`src/rtl/clk_gate_ctrl.sv`:
```
// -----------------------------------------------------------------------------
// clk_gate_ctrl
// Per-channel clock-gating controller. Each of NUM_CH channels has a small FSM
// (ON, IDLE, OFF, WAKE) that produces a registered gate enable. That enable
// drives a latch-based glitch-free gate cell on the ungated source clock.
//
// Optional feature macro: CG_TEST_BYPASS_EN
//   When defined, the block adds a test_en input. test_en=1 forces every gate
//   enable high ahead of the gate latch (scan/DFT). The FSMs, gated and
//   wake_ack keep running normally.
//
// Ports
//   clk        in   1            ungated source clock, rising-edge logic
//   rst        in   1            synchronous active-high reset
//   test_en    in   1            (CG_TEST_BYPASS_EN only) force all clocks on
//   sw_en      in   NUM_CH       software enable, 0 = force gated
//   auto_en    in   NUM_CH       allow automatic idle gating
//   idle_thr   in   IDLE_CNT_W   idle cycles before auto gating (shared)
//   busy       in   NUM_CH       channel activity, 1 = needs clock
//   wake_req   in   NUM_CH       4-phase wake request
//   wake_ack   out  NUM_CH       4-phase wake acknowledge (registered)
//   clk_out    out  NUM_CH       gated clocks
//   gated      out  NUM_CH       1 = channel clock stopped (registered)
//   state_dbg  out  2*NUM_CH     per-channel FSM state, channel i at [2i+1:2i]
//                                (0=ON, 1=IDLE, 2=OFF, 3=WAKE)
//
// Wake handshake (4-phase): the master raises wake_req and holds it. The
// channel raises wake_ack only once it is back in ON with its clock running,
// and keeps it high while wake_req stays high. When wake_req falls, wake_ack
// falls one cycle later. There is no valid/ready stream interface here.
// -----------------------------------------------------------------------------
module clk_gate_ctrl #(
    parameter int NUM_CH     = 4,
    parameter int IDLE_CNT_W = 8,
    parameter int WAKE_DLY   = 2
) (
    input  logic                  clk,
    input  logic                  rst,
`ifdef CG_TEST_BYPASS_EN
    input  logic                  test_en,
`endif
    input  logic [NUM_CH-1:0]     sw_en,
    input  logic [NUM_CH-1:0]     auto_en,
    input  logic [IDLE_CNT_W-1:0] idle_thr,
    input  logic [NUM_CH-1:0]     busy,
    input  logic [NUM_CH-1:0]     wake_req,
    output logic [NUM_CH-1:0]     wake_ack,
    output logic [NUM_CH-1:0]     clk_out,
    output logic [NUM_CH-1:0]     gated,
    output logic [2*NUM_CH-1:0]   state_dbg
);

    typedef enum logic [1:0] {
        ST_ON   = 2'd0,
        ST_IDLE = 2'd1,
        ST_OFF  = 2'd2,
        ST_WAKE = 2'd3
    } state_t;

    // The wake counter runs 0 .. WAKE_DLY-1.
    localparam int              WAKE_W    = (WAKE_DLY > 1) ? $clog2(WAKE_DLY) : 1;
    localparam logic [WAKE_W-1:0] WAKE_LAST = WAKE_W'(WAKE_DLY - 1);

    for (genvar i = 0; i < NUM_CH; i++) begin : g_ch
        state_t                state_q, state_d;
        logic [IDLE_CNT_W-1:0] idle_cnt_q, idle_cnt_d;
        logic [WAKE_W-1:0]     wake_cnt_q, wake_cnt_d;
        logic                  en_q, gated_q, ack_q, ack_d;
        logic                  gate_en, en_lat;
        logic                  need_clk;

        // Any reason the channel must have (or regain) its clock.
        assign need_clk = busy[i] | wake_req[i] | ~auto_en[i];

        always_comb begin
            state_d    = state_q;
            idle_cnt_d = idle_cnt_q;
            wake_cnt_d = wake_cnt_q;
            if (!sw_en[i]) begin
                state_d = ST_OFF;
            end else begin
                case (state_q)
                    ST_ON: begin
                        if (auto_en[i] && !busy[i] && !wake_req[i]) begin
                            state_d    = ST_IDLE;
                            idle_cnt_d = '0;
                        end
                    end
                    ST_IDLE: begin
                        // busy has priority over an expiring counter.
                        if (need_clk) begin
                            state_d = ST_ON;
                        end else if (idle_cnt_q >= idle_thr) begin
                            // >= also covers idle_thr being lowered while counting.
                            state_d = ST_OFF;
                        end else begin
                            idle_cnt_d = idle_cnt_q + 1'b1;
                        end
                    end
                    ST_OFF: begin
                        if (need_clk) begin
                            state_d    = ST_WAKE;
                            idle_cnt_d = '0;
                            wake_cnt_d = '0;
                        end
                    end
                    ST_WAKE: begin
                        // Runs to completion; only sw_en=0 or rst can abort.
                        if (wake_cnt_q == WAKE_LAST) begin
                            state_d = ST_ON;
                        end else begin
                            wake_cnt_d = wake_cnt_q + 1'b1;
                        end
                    end
                    default: state_d = ST_ON;
                endcase
            end
        end

        // Ack only from a settled ON state. A request seen in IDLE first moves
        // the channel to ON, then acks on the following cycle.
        assign ack_d = (state_q == ST_ON) && (state_d == ST_ON) && wake_req[i];

        always_ff @(posedge clk) begin
            if (rst) begin
                state_q    <= ST_ON;
                idle_cnt_q <= '0;
                wake_cnt_q <= '0;
                en_q       <= 1'b1;
                gated_q    <= 1'b0;
                ack_q      <= 1'b0;
            end else begin
                state_q    <= state_d;
                idle_cnt_q <= idle_cnt_d;
                wake_cnt_q <= wake_cnt_d;
                en_q       <= (state_d != ST_OFF);
                gated_q    <= (state_d == ST_OFF);
                ack_q      <= ack_d;
            end
        end

`ifdef CG_TEST_BYPASS_EN
        assign gate_en = en_q | test_en;
`else
        assign gate_en = en_q;
`endif

        // Glitch-free gate: the enable is captured only while clk is low, so
        // it can never change during a high phase of clk_out.
        always_latch begin
            if (!clk) begin
                en_lat <= gate_en;
            end
        end

        assign clk_out[i]           = clk & en_lat;
        assign gated[i]             = gated_q;
        assign wake_ack[i]          = ack_q;
        assign state_dbg[2*i +: 2]  = state_q;
    end

endmodule

```
`config.mk`:
```
export PLATFORM = ihp-sg13g2
export DESIGN_NAME = clk_gate_ctrl
export DESIGN_NICKNAME = d
export VERILOG_FILES = /design/src/rtl/clk_gate_ctrl.sv
export SDC_FILE = /design/constraint.sdc
export NUM_CORES = 1
export LEC_CHECK = 0
export ABC_AREA = 1
export BUFFER_PORTS_ARGS = -buffer_cell sg13g2_buf_2
export CAP_MARGIN = 20
export CORE_AREA = 18 18 144 147
export DETAILED_ROUTE_END_ITERATION = 16
export DIE_AREA = 0 0 162 165
export PLACE_DENSITY = 0.69
export SLEW_MARGIN = 20
export SYNTH_ARGS = -nofsm -noshare
export SYNTH_HDL_FRONTEND = slang
export SYNTH_SLANG_ARGS = --single-unit
```
`constraint.sdc`:
```
create_clock -name clk -period 3.05 [get_ports clk]
set_input_delay 0.61 -clock clk [delete_from_list [all_inputs] [get_ports clk]]
set_output_delay 0.61 -clock clk [all_outputs]
set_load 0.01 [all_outputs]
```
Word level (Yosys, flattened, before mapping)
Index checks and enable logic that the tools add are counted.
{"block": "word_totals", "regBits": 56, "mem_bits_ro": 0, "input_bits": 26, "word_cells": 204, "latch_bits": 4, "memories": 0, "out_inout_bits": 20, "mem_bits_rw": 0}
{"block": "classes", "order_cmp": 4, "n_eq_ne": 36, "div_mod_pow": 0, "n_shift": 0, "mux": 64, "addsub": 8, "bitwise": 16, "n_reduce_logical": 48, "multipliers": 0}
{"operator": "two-way mux 8 bit", "n": 16}
{"operator": "case mux 8 bit (3 select lines)", "n": 4}
{"operator": "two-way mux 2 bit", "n": 24}
{"operator": "inequality test 2 bit, second input constant", "n": 20}
{"operator": "adder 8 x 1 -> 8 bit, second input constant", "n": 4}
{"operator": "greater-or-equal comparator 8 bit", "n": 4}
{"operator": "case mux 2 bit (4 select lines)", "n": 4}
{"operator": "equality test 2 bit, second input constant", "n": 12}
{"operator": "AND reduction 6 bit", "n": 4}
{"operator": "logical AND 1 bit", "n": 16}
{"operator": "logical NOT 2 bit", "n": 8}
{"operator": "two-way mux 1 bit", "n": 12}
{"operator": "AND reduction 3 bit", "n": 4}
{"operator": "nonzero test 3 bit", "n": 4}
{"operator": "equality test 2 x 1 -> 1 bit, second input constant", "n": 4}
{"operator": "logical NOT 1 bit", "n": 8}
{"operator": "bitwise OR 1 bit", "n": 8}
{"operator": "case mux 1 bit (2 select lines)", "n": 4}
{"operator": "nonzero test 2 bit", "n": 4}
{"operator": "adder 1 bit, second input constant", "n": 4}
{"operator": "AND 1 bit", "n": 4}
{"operator": "inverter 1 bit", "n": 4}

Depth between registers and ports, before layout
Gate-level depths: netlist of run 1.
{"block": "logic_depth", "word_depth": 9, "depth_mapped": 16, "depth_no_buf": 16}

==> results of run 1 <==
-- cell usage after synthesis --
library cell / n
nand2b_2: 1
and2_1: 2
a21o_1: 4
buf_1: 12
nand2_2: 19
dfrbpq_1: 56
nand2_1: 138
buf_2: 2
o21ai_1: 11
and3_1: 1
inv_2: 12
buf_4: 1
nand3b_1: 3
nor2_1: 59
nor2_2: 20
nor3_2: 5
nor4_1: 1
buf_8: 1
inv_4: 4
a21oi_2: 2
inv_1: 74
dllrq_1: 4
nand2b_1: 5
a21oi_1: 24
nand3_1: 54
tiehi: 1
nor3_1: 12
a22oi_1: 21
nor2b_1: 9
-- registers in the layout, summed over array words and instances, names as in the netlist --
signal and count:
g_ch.idle_cnt_q 32, g_ch.wake_cnt_q 4, g_ch.state_q 8, g_ch.gated_q 4
g_ch.ack_q 4, g_ch.en_q 4, g_ch.en_lat 4
-- report_power, final --
part | switching (W) | internal, W
Combinational | 0.000112 | 0.0000706
Clock | 0.000276 | 0.000477
Sequential | 0.0000216 | 0.00109
Total | 0.000410 | 0.00164
-- worst max-delay path, stage by stage (launching register included) --
cell and delay (ns):
dllrq_1 0.22, nand2_1 0.05, inv_1 0.03, buf_2 0.08
-- per-stage QoR --
step / std cells / area (um2)
detailed placement: 661 / 7730
finish: 687 / 8210
floorplan: 617 / 7350
global placement: 661 / 7730
global route: 687 / 8210
CTS: 687 / 8210
-- metal layers --
layer	share of wire, %	up-vias	track usage [%]
Metal5	0	-	0
Metal4	2.3	0	0
Metal3	43	66	10.6
Metal2	55	1556	17.7
Metal1	-	1999	-
-- cell type report --
type | instances | area share, %
Multi-Input combinational cell | 391 | 41.2
Tie cell | 60 | 5.31
Inverter | 86 | 6.23
Clock buffer | 26 | 6.01
Sequential cell | 60 | 34.8
Timing Repair Buffer | 56 | 5.86
Clock inverter | 8 | 0.531
-- worst min-delay path by stage --
stage                                 to  depth (start not counted)
final                     g_ch[0].en_lat                          0
after global routing      g_ch[0].en_lat                          0
after CTS                 g_ch[1].en_lat                          0
after detailed placement  g_ch[3].en_lat                          0
after global placement    g_ch[3].en_lat                          0
after floorplan           g_ch[0].en_lat                          0
-- logic make-up after synthesis --
family | share of synthesized area, %
compound gates | 9.03
other cells | 0.105
buf+inv | 9.77
flops | 39.6
simple gates | 39.8
latches | 1.68
==> results.ini, run 1 <==
[drt]
dr.pass1.iters=4
avgRoutedWirePerCell_um=18.3
wl_metal3_mm=5.36
metal4WireLength_um=283
postRouteAntennaNets=0
drt_iter0_drc=208
wl_metal2_mm=6.92
routed_via_density=5.27
vias=3621
wl_mm=12.6
drc=0

[yosys]
synthCells=558
yosysTopAreaCell=dfrbpq_1
ys_seq_elements=60
avgSynthCellArea_um2=12.4
ys_warn_count=1
syn-cell-area_mm2=0.00693
yosysUniqueCellTypes=29
synth.area.top_cells=dfrbpq_1 40%, nand2_1 14%, nand3_1 7.1%, nor2_1 6.2%, inv_1 5.8%
synth.top_cell.area_share_pct=39.6

[job]
maxCapViolations=0

[worst_setup_path]
path_class=latch to output pin
worstPathRequired_ns=2.44
r2r_setup_slack_ns=1.30
reg2reg_depth=0
cp.arrival_ns=2.26
r2r-start=g_ch[3].en_q
r2r-end=g_ch[3].en_lat
worstSetupEndpointType=output pin
worstSetupEndpoint=clk_out[3]
path_max_fanout=1
worst_setup_path_start_kind=latch
crit_start=g_ch[3].en_lat

[cts]
cts-resized-gates=0
cts_tree=built
postCtsHoldBufs=0
cts_setup_buffers=0
clk_pin_slew_ns=0.03
insertion_delay_ns=0.41

[sta]
relSlewSlack_pct=88.4
finalClockSkew_ns=0.00799
finalWorstSetupSlack_ns=0.177
hold_viol=0
drv_slew=0
worst_hold_slack_ns=0.232
fanout_violations=1
grt_setup_unrepaired=false
setup_tns_ns=0
worst_pin_slew_ns=0.291
finalSetupViolations=0

[placement]
globalplace.congestion=0.450
dp_slack_ns=0.558
dpl.hpwl_mm=9.72
io_buffers=45

[layout]
nNetsFinal=710
drive_gt1_share_pct=18.8
final_cell_mix=138 x nand2_1, 78 x inv_1, 60 x tiehi, 59 x nor2_1, 56 x dfrbpq_1
diodes=0
n_fill_cell=963
post-route-util_pct=52.3
mostFrequentLayoutCell=nand2_1
multi_input_area_mm2=0.00338
syn2layout_area_growth_pct=18.5
regArea_mm2=0.00286

[grt]
grt_start_max_net_pins=17
antenna_found_initial=0
grt_pass1_wl_mm=21.1
grt_pass1_vias=3621
grt_usage_pct=6.86
overflow=0

[die]
die-area_mm2=0.0267
ios=46
rows=33
start_util_pct=44.1
die_w_um=162
core_mm2=0.0157
die_h_um=165
tapCellCount=0

[status]
violations=max-fanout violations
outcome=finished with violations

[power]
p_leak_nw=495
totalPowerFinal_w=0.00205
peakVddDrop_mv=6.03
power_density_mw_per_mm2=249

[min_path]
worstHoldStart=g_ch[0].en_q
hp-class=flip-flop to latch

Note: power is estimated with default switching activity, not from simulation.
==> run 2: changes to the inputs <==
- MAX_ROUTING_LAYER: default -> Metal4
- SKIP_CTS_REPAIR_TIMING: default -> 1
==> run 2 against run 1 <==
  * The flow still finishes with violations (max-fanout violations)
  * First-iteration DRC count rose by 22%
  * Sequential power barely moved
  * Critical path depth did not move
  * Global-route usage rose by 2.7 points
  * Clock power barely moved
  * Clock-buffer cell count did not move
  * Core utilization did not move
  * Sequential cell count did not move
  * Sequential share of layout area did not move
  * Critical path type unchanged
  * Critical endpoint is now clk_out[0]
==> results.ini, run 2 (synthesized netlist as in run 1, its figures left out) <==
[worst_setup_path]
crit_start=g_ch[0].en_lat
r2r-end=g_ch[3].en_lat
worstSetupEndpoint=clk_out[0]
r2r_setup_slack_ns=1.30  ; about the same
worst_setup_path_start_kind=latch
reg2reg_depth=0  ; unchanged
worstPathRequired_ns=2.44  ; about the same
worstSetupEndpointType=output pin
cp.arrival_ns=2.26  ; about the same
r2r-start=g_ch[3].en_q
path_class=latch to output pin
path_max_fanout=1  ; unchanged

[placement]
io_buffers=45  ; unchanged
dpl.hpwl_mm=9.72  ; unchanged
dp_slack_ns=0.558  ; unchanged
dp.cells=661  ; unchanged
globalplace.congestion=0.551  ; +23%
placed_cell_area_mm2=0.00773  ; unchanged

[sta]
finalWorstSetupSlack_ns=0.184  ; +0.00642 ns
worst_pin_slew_ns=0.298  ; +0.00672 ns
drv_slew=0  ; unchanged
setup_tns_ns=0  ; unchanged
grt_setup_unrepaired=false
relSlewSlack_pct=88.1  ; -0.27 points
finalClockSkew_ns=0.00479  ; -0.00320 ns
fanout_violations=1  ; unchanged
finalSetupViolations=0  ; unchanged
hold_viol=0  ; unchanged

[die]
core_mm2=0.0157  ; unchanged
start_util_pct=44.1  ; unchanged
tapCellCount=0  ; unchanged
ios=46  ; unchanged
die_h_um=165  ; unchanged
die-area_mm2=0.0267  ; unchanged
rows=33  ; unchanged
die_w_um=162  ; unchanged

[drt]
drc=0  ; unchanged
postRouteAntennaNets=0  ; unchanged
wl_metal2_mm=6.64  ; -4.1%
wl_metal3_mm=5.37  ; about the same
vias=3622  ; +0.028%
wl_mm=12.5  ; -0.29%
routed_via_density=5.27  ; about the same
drt_iter0_drc=253  ; +22%
metal4WireLength_um=527  ; +86%
dr.pass1.iters=4  ; unchanged
avgRoutedWirePerCell_um=18.2  ; -0.29%

[layout]
top_regs=g_ch.idle_cnt_q x32, g_ch.state_q x8
diodes=0  ; unchanged
largest_reg_flops=32  ; unchanged
post-route-util_pct=52.3  ; unchanged
drive_gt1_share_pct=18.8  ; unchanged
mostFrequentLayoutCell=nand2_1
largest_register=g_ch.idle_cnt_q
nNetsFinal=710  ; unchanged
syn2layout_area_growth_pct=18.5  ; unchanged
instances_no_fill=687  ; unchanged
fin_area_mm2=0.00821  ; unchanged
final_cell_mix=138 x nand2_1, 78 x inv_1, 60 x tiehi, 59 x nor2_1, 56 x dfrbpq_1

[power]
power_density_mw_per_mm2=249  ; -0.18%
peakVddDrop_mv=6.03  ; about the same
p_leak_nw=495  ; unchanged

[grt]
grt_pass1_wl_mm=21.1  ; about the same
antenna_found_initial=0  ; unchanged
grt_pass1_vias=3653  ; +0.88%
overflow=0  ; unchanged
grt_start_max_net_pins=17  ; unchanged
grt_usage_pct=9.56  ; +2.7 points

[status]
violations=max-fanout violations
outcome=finished with violations

[cts]
insertion_delay_ns=0.40  ; about the same
cts_tree=built
clk_pin_slew_ns=0.03  ; about the same

[job]
maxCapViolations=0  ; unchanged

[min_path]
hp-class=flip-flop to latch

## run 2: cell counts in the layout (fill, tap and decap cells not counted)
Identical to the previous run, type by type.
## run 2: where the power goes
group | total [W] | switching, W | internal (W)
registers | 0.00111 | 0.0000216 | 0.00109
logic | 0.000183 | 0.000112 | 0.0000706
clock network | 0.000750 | 0.000273 | 0.000477
## run 2: layout make-up
cell class              instances  area [um2]
inverters                      86         512
multi-input cells             391        3380
tie cells                      60         435
repair buffers                 56         481
fillers                       963        7480
clock inverters                 8        43.5
clock buffers                  26         494
flip-flops and latches         60        2860
## run 2: critical path, stage by stage, from the launching register on
cell and delay (ns):
dllrq_1 0.22, nand2_1 0.05, inv_1 0.03, buf_2 0.08
## run 2: per-layer routing
layer	vias to the layer above	part of all wire [%]	GRT usage, %
Metal3	82	43	10.6
Metal5	-	0	-
Metal2	1539	53	17.8
Metal1	2001	-	-
Metal4	0	4.2	0
## run 2: worst min path at each step
stage / startpoint / endpoint / slack, ns / cells past startpoint
finish: g_ch[0].en_q / g_ch[0].en_lat / 0.23 / 0
global route: g_ch[0].en_q / g_ch[0].en_lat / 0.24 / 0
CTS: g_ch[1].en_q / g_ch[1].en_lat / 0.23 / 0
detailed placement: g_ch[3].en_q / g_ch[3].en_lat / 0.22 / 0
global placement: g_ch[3].en_q / g_ch[3].en_lat / 0.22 / 0
floorplan: g_ch[0].en_q / g_ch[0].en_lat / 0.22 / 0
## run 2: metrics by stage
step | total power, W | hold slack, ns
2_1_floorplan | 0.00127 | 0.222
3_3_place_gp | 0.00135 | 0.223
3_5_place_dp | 0.00135 | 0.225
4_1_cts | 0.00207 | 0.233
5_1_grt | 0.00215 | 0.240
6_report | 0.00204 | 0.232
==> run 3: changes to the inputs <==
- CORE_AREA: 18 18 144 147 -> 18 18 132 135
- DIE_AREA: 0 0 162 165 -> 0 0 150 153
- PLACE_DENSITY: 0.69 -> 0.81
==> run 3 against run 2 <==
  * The flow still finishes with violations (max-fanout violations)
  * Highest routed layer unchanged
  * Final area about the same
  * Via count grew 1.5%
  * Combinational power is essentially flat
  * Critical path depth unchanged
==> results.ini, run 3 (synthesized netlist as in run 1, its figures left out) <==
[status]
outcome=finished with violations
violations=max-fanout violations

[grt]
grt_pass1_vias=3722  ; +1.9%
grt_pass1_wl_mm=21.7  ; +2.9%
grt_usage_pct=11.1  ; +1.6 points
antenna_found_initial=0  ; unchanged
overflow=0  ; unchanged
grt_start_max_net_pins=17  ; unchanged

[sta]
drv_slew=0  ; unchanged
finalSetupViolations=0  ; unchanged
finalClockSkew_ns=0.00733  ; +0.00254 ns
finalWorstSetupSlack_ns=0.162  ; -0.0220 ns
worst_hold_slack_ns=0.234  ; +0.00223 ns
fanout_violations=1  ; unchanged
hold_viol=0  ; unchanged
relSlewSlack_pct=85.5  ; -2.6 points
worst_pin_slew_ns=0.364  ; +0.0659 ns
grt_setup_unrepaired=false
setup_tns_ns=0  ; unchanged

[die]
start_util_pct=53.7  ; +9.5 points
ios=46  ; unchanged
core_mm2=0.0129  ; -18%
die_w_um=150  ; -7.4%
die_h_um=153  ; -7.3%
die-area_mm2=0.0230  ; -14%
tapCellCount=0  ; unchanged
rows=30  ; -9.1%

[worst_setup_path]
slowest_stage=dllrq_1
cp.arrival_ns=2.28  ; +0.02 ns
path_class=latch to output pin
path_max_fanout=1  ; unchanged
worstSetupEndpoint=clk_out[3]
r2r-end=g_ch[0].en_lat
crit_start=g_ch[3].en_lat
r2r-start=g_ch[0].en_q
worst_setup_path_start_kind=latch
reg2reg_depth=0  ; unchanged
worstPathCellList=nand2_1, inv_1, buf_2
r2r_setup_slack_ns=1.30  ; about the same
worstPathRequired_ns=2.44  ; about the same
worstSetupEndpointType=output pin
cpPeakStageDelay_ns=0.22  ; about the same

[layout]
nNetsFinal=710  ; unchanged
largest_reg_flops=32  ; unchanged
drive_gt1_share_pct=18.8  ; -0.027 points
top_regs=g_ch.idle_cnt_q x32, g_ch.state_q x8
diodes=0  ; unchanged
multi_input_area_mm2=0.00338  ; unchanged
n_fill_cell=730  ; -24%
mostFrequentLayoutCell=nand2_1
final_cell_mix=138 x nand2_1, 78 x inv_1, 60 x tiehi, 59 x nor2_1, 56 x dfrbpq_1
regArea_mm2=0.00286  ; unchanged
syn2layout_area_growth_pct=18.6  ; about the same
largest_register=g_ch.idle_cnt_q

[drt]
drc=0  ; unchanged
avgRoutedWirePerCell_um=18.7  ; +2.7%
dr.pass1.iters=4  ; unchanged
drt_iter0_drc=274  ; +8.3%
postRouteAntennaNets=0  ; unchanged
routed_via_density=5.34  ; +1.3%
wl_mm=12.9  ; +2.8%
vias=3676  ; +1.5%

[cts]
insertion_delay_ns=0.41  ; about the same
clk_pin_slew_ns=0.03  ; about the same
cts_tree=built

[power]
power_density_mw_per_mm2=250  ; +0.51%
p_leak_nw=322  ; -35%
swShare_pct=20.2  ; +0.29 points
p_comb_share_pct=9.0  ; about the same
share_seq_of_total_power_pct=54.0  ; -0.3 points
peakVddDrop_mv=3.93  ; -35%
switchingPower_w=0.000415  ; +2.1%
cell_internal_pwr_w=0.00164  ; +0.25%
clkPwrFrac_pct=36.9  ; +0.2 points

[job]
maxCapViolations=0  ; unchanged

[placement]
dpl.hpwl_mm=10.2  ; +4.7%
globalplace.congestion=0.582  ; +5.6%
io_buffers=45  ; unchanged
dp_slack_ns=0.556  ; -0.00212 ns

[min_path]
hp-class=flip-flop to latch

run 3: worst min-delay path by stage:
stage | startpoint | endpoint | slack [ns] | cells past startpoint
3_3_place_gp | g_ch[3].en_q | g_ch[3].en_lat | 0.22 | 0
2_1_floorplan | g_ch[0].en_q | g_ch[0].en_lat | 0.22 | 0
4_1_cts | g_ch[2].en_q | g_ch[2].en_lat | 0.23 | 0
6_report | g_ch[2].en_q | g_ch[2].en_lat | 0.23 | 0
3_5_place_dp | g_ch[3].en_q | g_ch[3].en_lat | 0.23 | 0
5_1_grt | g_ch[2].en_q | g_ch[2].en_lat | 0.23 | 0
run 3: power groups by stage:
stage | Clock [W] | Combinational, W | Sequential, W
6_report | 0.000759 | 0.000186 | 0.00111
5_1_grt | 0.000827 | 0.000210 | 0.00111
3_3_place_gp | 0.0000503 | 0.000176 | 0.00112
3_5_place_dp | 0.0000503 | 0.000183 | 0.00112
4_1_cts | 0.000774 | 0.000184 | 0.00111
2_1_floorplan | 0.0000268 | 0.000130 | 0.00111
run 3: layout make-up:
type / count / share of cell area [%]
Multi-Input combinational cell: 391 / 41.2
Clock inverter: 8 / 0.530
Timing Repair Buffer: 56 / 5.85
Inverter: 86 / 6.23
Sequential cell: 60 / 34.8
Clock buffer: 27 / 6.10
Tie cell: 60 / 5.30
run 3: routing by layer:
layer	part of all wire [%]	wire length [um]	up-vias	GRT usage, %
Metal2	54	6970	1564	20.7
Metal1	-	-	2007	-
Metal4	4.0	515	0	0.0780
Metal3	42	5400	105	12.4
Metal5	0	0	-	-
run 3: worst max-delay path, delay by kind of cell (launching register included):
kind                   cells  cell delay [ns]
buffers and inverters      2             0.12
latches                    1             0.22
and+or+nand+nor            1             0.05
run 3: per-stage QoR:
| stage | cells | power (W) | instance area (um2) | util (%) |
|---|---|---|---|---|
| CTS | 688 | 0.00207 | 8210 | 63.7 |
| floorplan | 617 | 0.00127 | 7350 | - |
| finish | 688 | 0.00205 | 8210 | 63.7 |
| detailed placement | 661 | 0.00135 | 7730 | 59.9 |
| global placement | 661 | 0.00134 | 7730 | 59.9 |
| global route | 688 | 0.00215 | 8210 | 63.7 |
